===== src/rtl/q6_shifter_pkg.sv =====
// Shared types and constants for the 4-bit one-hot-select shifter.
// The shift-amount encoding is used by the combinational datapath.
package q6_shifter_pkg;

    localparam int DATA_W = 4;
    localparam int SEL_W  = 4;

    typedef logic [1:0] shamt_t;

    localparam shamt_t SH0 = 2'd0;
    localparam shamt_t SH1 = 2'd1;
    localparam shamt_t SH2 = 2'd2;
    localparam shamt_t SH3 = 2'd3;

endpackage


===== src/rtl/q6_shifter_comb.sv =====
// Combinational core: decode the one-hot select, flag illegal selects,
// and rotate or shift the 4-bit word left by the decoded amount.
module shifter4_comb
    import q6_shifter_pkg::*;
#(
    parameter bit ROTATE = 1'b1
) (
    input  logic [DATA_W-1:0] data_in,
    input  logic [SEL_W-1:0]  sel,
    output logic [DATA_W-1:0] result,
    output logic              sel_err
);

    shamt_t            amount;
    logic              legal;
    logic [DATA_W-1:0] shifted;

    // sel is {i,j,k,l}; anything other than a single set bit is illegal
    always_comb begin
        amount = SH0;
        legal  = 1'b1;
        case (sel)
            4'b0001: amount = SH0;
            4'b0010: amount = SH1;
            4'b0100: amount = SH2;
            4'b1000: amount = SH3;
            default: legal  = 1'b0;
        endcase
    end

    always_comb begin
        shifted = '0;
        case (amount)
            SH0: shifted = data_in;
            SH1: shifted = ROTATE ? {data_in[2:0], data_in[3]}
                                  : {data_in[2:0], 1'b0};
            SH2: shifted = ROTATE ? {data_in[1:0], data_in[3:2]}
                                  : {data_in[1:0], 2'b00};
            SH3: shifted = ROTATE ? {data_in[0], data_in[3:1]}
                                  : {data_in[0], 3'b000};
            default: shifted = '0;
        endcase
    end

    always_comb begin
        result  = legal ? shifted : '0;
        sel_err = ~legal;
    end

endmodule


===== src/rtl/q6_shifter.sv =====
// Top level: registers the combinational shifter result and its select-error
// flag, one cycle of latency, with asynchronous active-high clear.
module q6_shifter
    import q6_shifter_pkg::*;
#(
    parameter bit ROTATE = 1'b1
) (
    input  logic clk,
    input  logic rst,
    input  logic A,
    input  logic B,
    input  logic C,
    input  logic D,
    input  logic i,
    input  logic j,
    input  logic k,
    input  logic l,
    output logic W,
    output logic X,
    output logic Y,
    output logic Z,
    output logic sel_err
);

    logic [DATA_W-1:0] comb_r;
    logic              comb_err;
    logic [DATA_W-1:0] r_d;
    logic [DATA_W-1:0] r_q;
    logic              err_d;
    logic              err_q;

    shifter4_comb #(
        .ROTATE (ROTATE)
    ) u_comb (
        .data_in (({A, B, C, D})),
        .sel     (({i, j, k, l})),
        .result  (comb_r),
        .sel_err (comb_err)
    );

    always_comb begin
        r_d   = comb_r;
        err_d = comb_err;
    end

    always_ff @(posedge clk or posedge rst) begin
        if (rst) begin
            r_q   <= '0;
            err_q <= 1'b0;
        end else begin
            r_q   <= r_d;
            err_q <= err_d;
        end
    end

    assign {W, X, Y, Z} = r_q;
    assign sel_err      = err_q;

endmodule


===== config.mk =====
export PLATFORM = asap7
export DESIGN_NAME = q6_shifter
export DESIGN_NICKNAME = d
export VERILOG_FILES = /design/src/rtl/q6_shifter_pkg.sv /design/src/rtl/q6_shifter_comb.sv /design/src/rtl/q6_shifter.sv
export SDC_FILE = /design/constraint.sdc
export NUM_CORES = 1
export LEC_CHECK = 0
export ABC_AREA = 1
export ABC_CLOCK_PERIOD_IN_PS = 220
export BUFFER_PORTS_ARGS = -buffer_cell BUFx2_ASAP7_75t_R
export CAP_MARGIN = 30
export CORE_MARGIN = 2
export CORE_UTILIZATION = 38
export CORNER = TC
export CTS_BUF_LIST = BUFx4_ASAP7_75t_R
export CTS_CLUSTER_DIAMETER = 8
export CTS_CLUSTER_SIZE = 16
export DETAILED_ROUTE_END_ITERATION = 6
export GPL_TIMING_DRIVEN = 0
export SETUP_SLACK_MARGIN = 40.0
export SYNTH_ARGS = -nofsm -noshare
export SYNTH_HDL_FRONTEND = slang
export SYNTH_HIERARCHICAL = 1
export SYNTH_MINIMUM_KEEP_SIZE = 0
export SYNTH_SLANG_ARGS = --single-unit
export TNS_END_PERCENT = 50

===== constraint.sdc =====
# times in ps, capacitances in fF
create_clock -name clk -period 220 [get_ports clk]
set_input_delay 44 -clock clk [delete_from_list [all_inputs] [get_ports clk]]
set_output_delay 44 -clock clk [all_outputs]
set_load 5 [all_outputs]

==> results.toml, run 1 <==
[outcome]
status = "finished, final reports clean"

[floorplanning]
initial_core_util_pct = 42.34
chipWidth_um = 8.414
die_y_um = 8.414
die_area_um2 = 70.80
ios = 15
coreArea_um2 = 17.50
rows = 15

[route]
wl_per_cell_um = 1.132
drtPass1Iterations = 2
drtIter0Drc = 2
antenna_left = 0
drc = 0
via_per_inst = 4.491
routed_wl_um = 120
num_vias = 476

[clock_network]
cts_setup_buffers = 0
clock-root-buffer = "BUFx4"
clockBufferDepth = 2
clk_pin_slew_ps = 11
clock-sinks = 5
cts_made_buffers = 3
cts_tree = "done"
htreeDepth = 1

[cells_and_area]
n_fill_cell = 97
n_antenna_cell = 0
fin_nets = 87
final_common_cell = "NAND3x1"
fin_area_um2 = 10.18
area.growth.synth_to_final_pct = 37.39
layout_common_cells = "12 x NAND3x1, 10 x BUFx2, 6 x INVx3, 6 x NOR2x1"
drive_above_1_share_pct = 46.05

[logic_synthesis]
synthCells = 55
synth_top_area_share_pct = 25.98
postSynthAreaPerCell_um2 = 0.1347
yosysWarnings = 33
yosysSeqAreaShare_pct = 25.59
ys_types = 14
synthTopCellsByArea = "NAND3x1 26%, DFFASRHQNx1 26%, NOR2x2 7.9%, NOR2x1 7.1%, AOI21x1 6.3%"
synth_area_um2 = 7.407
synth_largest_area_cell = "NAND3x1"
ys_ff_latch = 5

[worst_setup_path]
critPathKind = "reg2out"
cp.arrival_ps = 138
crit_path_end_kind = "output pin"
worstSetupStartpoint = "r_q[2]"
crit_fanout = 1
critPathMaxStageDelay_ps = 63
crit_slowest_cell = "DFFASRHQNx1"
cp-start-kind = "flip-flop"
cp-endpoint = "X"
worst_ep_required_time_ps = 176
worstPathCellList = "INVx3 -> BUFx6f"

[power_and_ir_drop]
power_density_mw_per_mm2 = 9273
p_total_mw = 0.09437
leakage_nw = 7.690
vdd_drop_max_mv = 2.883

[grt]
grt_max_degree = 10
grt.overflow.total = 0
grt_pass1_wl_um = 208
first_global_vias = 466
track_usage_pct = 2.373

[sta]
rsz0062_at_grt = "yes"
fmax_ghz = 5.484
finalSetupViolCount = 0
final_hold_viol_count = 0
fin_crit_ps = 182.4
period_share_pct = 82.89
relSlewSlack_pct = 76.63
holdWs_ps = 16.45
worstMarginPinSlew_ps = 74.80
drv_slew = 0

[min_path]
hp-class = "in2async"

[placement]
place.gp.congestion = 0.4966
dpl_cell_area_um2 = 9.331
hpwlAfterDp_um = 108.5
io_buffer_count = 12

[flow_run]
cap_violations = 0
==> registers in the layout (all words and copies together), names as in the netlist <==
name and cells:
r_q 4, sel_err 1
==> area by class of cell <==
| cell class | instances | area [um^2] | share of cell area, % |
|---|---|---|---|
| repair buffers | 13 | 1.312 | 12.89 |
| inverters | 9 | 0.6124 | 6.017 |
| clock buffers | 4 | 0.4082 | 4.011 |
| tie cells | 5 | 0.2187 | 2.149 |
| well taps | 30 | 0.8748 | 8.596 |
| flip-flops and latches | 5 | 1.895 | 18.62 |
| plain buffers | 2 | 0.1458 | 1.433 |
| multi-input cells | 38 | 4.709 | 46.28 |
==> kinds of logic (layout without fill, tap and decap cells) <==
family	Yosys count	after routing	share of synthesized area, %
flip-flops	5	5	25.59
AO/OA/AOI/OAI	5	5	7.874
AND/OR/NAND/NOR	33	33	55.71
other	1	5	0.5906
buffers and inverters	11	28	10.24
==> critical path, delay by kind of cell, from the launching register on <==
family / cells / cell delay [ps]
flip-flops: 1 / 63
buffers and inverters: 2 / 30
==> where the power goes <==
part / internal, mW / total, mW / switching [mW]
clock network: 0.0321 / 0.0425 / 0.0104
registers: 0.0204 / 0.0216 / 0.00122
logic: 0.0112 / 0.0302 / 0.0190
==> stage by stage <==
| step | setup slack, ps | setup TNS, ps | std cells | util (%) |
|---|---|---|---|---|
| 2_1_floorplan | 29.39 | 0 | 59 | - |
| 3_3_place_gp | -7.824 | -30.86 | 101 | 53.33 |
| 3_5_place_dp | -10.66 | -37.66 | 101 | 53.33 |
| 4_1_cts | 37.02 | 0 | 106 | 58.17 |
| 5_1_grt | 33.29 | 0 | 106 | 58.17 |
| 6_report | 37.64 | 0 | 106 | 58.17 |
==> cell usage after synthesis <==
cell,number
NAND2x2,2
AND3x1,4
NOR2x1,6
INVx3,6
OAI21x1,1
INVx2,3
DFFASRHQNx1,5
BUFx2,2
NOR2x2,4
AND3x2,1
NAND2x1,4
TIEHIx1,1
AOI21x1,4
NAND3x1,12
==> metal layers <==
layer	track usage (%)	up-vias	routed length [um]
M7	0	-	0
M6	0	0	0
M5	2.452	0	13
M4	0.8269	9	12
M3	4.053	20	51
M2	4.480	236	43
M1	-	211	-
==> how the worst min path moves through the flow <==
stage               from  endpoint  slack (ps)  cells past startpoint
floorplan            rst    r_q[0]          27                      1
global placement     rst    r_q[1]          48                      2
detailed placement   rst    r_q[2]          48                      2
CTS                  rst    r_q[2]          16                      3
global route         rst    r_q[2]          16                      3
finish               rst    r_q[2]          16                      3
==> repair_timing <==
| action | CTS | global route |
|---|---|---|
| resized for setup | 15 | 0 |
| pin swaps | 0 | 0 |
| hold buffers | 1 | 0 |
| endpoints found under the hold margin | 5 | 0 |
| endpoints found under the setup margin | 5 | 9 |
Power figures use the tool's default switching activity.
==> inputs of run 2 (changes only) <==
ABC_AREA = 0   (was 1)
ABC_CLOCK_PERIOD_IN_PS = 155   (was 220)
clock period = 155 ps   (was 220 ps; I/O delays follow)
==> results.toml, run 2 <==
[cells_and_area]
fin_area_um2 = 9.696
n_antenna_cell = 0
fin_nets = 83
n_fill_cell = 98
largest_register = "r_q"
layout_common_cells = "8 x AND3x1, 6 x INVx3, 6 x BUFx2"
final_common_cell = "AND3x1"
drive_above_1_share_pct = 56.94
area.growth.synth_to_final_pct = 45.19
largest_register_ffs = 4

[worst_setup_path]
cpLargestDelayFamily = "flip-flops"
crit_path_end_kind = "output pin"
critical_path_depth = 2
worst_ep_required_time_ps = 124
cp-start-kind = "flip-flop"
critPathKind = "reg2out"
worstPathCellList = "INVx3 -> BUFx6f"
worstSetupStartpoint = "r_q[2]"
crit_fanout = 1
cp-endpoint = "X"
critPathBufInv = 2
crit_slowest_cell = "DFFASRHQNx1"
cp.arrival_ps = 139
critPathMaxStageDelay_ps = 63

[grt]
gr-usage-m4_pct = 1.511
grt_max_degree = 11
m2_usage_pct = 4.371
first_global_vias = 487
track_usage_pct = 2.586
top_usage_layer = "M3"
grt_pass1_wl_um = 220
grt.overflow.total = 0
m3_usage_pct = 4.766

[sta]
finalWorstSetupSlack_ps = -14.60
final_hold_viol_count = 0
rsz0062_at_grt = "yes"
period_share_pct = 109.4
worstMarginPinSlew_ps = 39.40
fin_crit_ps = 169.6
fin_tns_setup_ps = -68.92
drv_slew = 0
relSlewSlack_pct = 87.69
fmax_ghz = 5.896
finalSetupViolCount = 5
holdWs_ps = 3.580

[route]
drc = 0
antenna_left = 0
num_vias = 498
drtPass1Iterations = 1
wl_m4_um = 12
wl_m2_um = 47
wl_per_cell_um = 1.220
via_per_inst = 4.980
wl_m3_um = 55
routed_wl_um = 122
drtIter0Drc = 0

[logic_synthesis]
yosysSeqAreaShare_pct = 28.38
ys_async_sr_fraction_pct = 100.0
ys_types = 16
postSynthAreaPerCell_um2 = 0.1284
synth.most_common_cell = "AND3x1"
synth_top_area_share_pct = 28.38
synth_area_um2 = 6.678
synthCells = 52
ys.flop_type = "DFFASRHQNx1"
ys_ff_latch = 5
synth_largest_area_cell = "DFFASRHQNx1"
synthTopCellsByArea = "DFFASRHQNx1 28%, OA31x2 13%, AND3x1 10%, OA21x2 7.6%, INVx3 6.6%"
synth_commonest_cells = "8 x AND3x1, 6 x INVx3, 5 x DFFASRHQNx1, 5 x INVx1, 5 x OA21x2"
yosysWarnings = 33

[outcome]
status = "finished, violations left"
violations = "setup timing"

[placement]
hpwlAfterDp_um = 105.5
io_buffer_count = 11
place.gp.congestion = 0.4888
dpl_cell_area_um2 = 8.792

[clock_network]
clock-sinks = 5
clk_pin_slew_ps = 11
clock-root-buffer = "BUFx4"
clockBufferDepth = 2
cts_made_buffers = 3
cts_tree = "done"
htreeDepth = 1

[flow_run]
cap_violations = 0

[power_and_ir_drop]
power_density_mw_per_mm2 = 14280
leakage_nw = 8.085
vdd_drop_max_mv = 3.634

[min_path]
hp-class = "in2async"

[floorplanning]
initial_core_util_pct = 43.05
rows = 14
chipWidth_um = 8.191
die_y_um = 8.191
ios = 15
coreArea_um2 = 15.51
die_area_um2 = 67.09
run 2: cell families after synthesis:
| logic type | count (synthesis) | share of synthesized area (%) |
|---|---|---|
| simple gates | 21 | 28.60 |
| other cells | 1 | 0.6550 |
| compound gates | 10 | 24.24 |
| flops | 5 | 28.38 |
| xor+xnor | 1 | 2.620 |
| buf+inv | 14 | 15.50 |
run 2: where the power goes:
part	leakage [nW]	internal [mW]	total (mW)	switching, mW
combinational	6.81	0.0239	0.0463	0.0224
sequential	0.798	0.0297	0.0317	0.00196
clock	0.477	0.0456	0.0605	0.0149
total	8.08	0.0992	0.138	0.0392
run 2: metrics by stage:
stage               utilization (%)  power [mW]  cells  setup WS (ps)
detailed placement            56.67     0.07359     95         -23.26
global placement              56.67     0.07339     95         -23.04
floorplan                         -     0.06422     56         -14.11
global route                  62.50      0.1438    100         -18.64
finish                        62.50      0.1385    100         -14.60
CTS                           62.50      0.1394    100         -15.15
run 2: worst min-delay path by stage:
stage          start      end  slack (ps)  cells past startpoint
6_report         rst  sel_err           4                      3
2_1_floorplan    rst   r_q[0]          14                      1
3_3_place_gp     rst   r_q[0]          35                      2
5_1_grt          rst   r_q[3]           3                      3
3_5_place_dp     rst  sel_err          35                      2
4_1_cts          rst  sel_err           3                      3
run 2: layer usage:
layer	share of wire, %	vias to the layer above
M4	9.8	7
M1	-	207
M2	39	257
M5	5.7	0
M3	45	27
M6	0	0
M7	0	-
run 2: worst min-delay path, stage by stage:
cell and delay (ps):
BUFx2 15, BUFx2 19, INVx3 10
run 2: repair_timing:
| action | in CTS | in global routing |
|---|---|---|
| hold endpoints to repair | 5 | 0 |
| pin swaps | 7 | 5 |
| hold buffers | 1 | 0 |
| gates resized for setup | 18 | 0 |
| endpoints found under the setup margin | 9 | 9 |
| setup buffers | 0 | 0 |
run 2: cell type report:
class	instances	area [um^2]	area share [%]
plain buffers	3	0.6415	6.617
clock buffers	4	0.4082	4.211
inverters	11	0.6707	6.917
multi-input cells	32	3.762	38.80
flip-flops and latches	5	1.895	19.55
well taps	28	0.8165	8.421
tie cells	5	0.2187	2.256
repair buffers	12	1.283	13.23
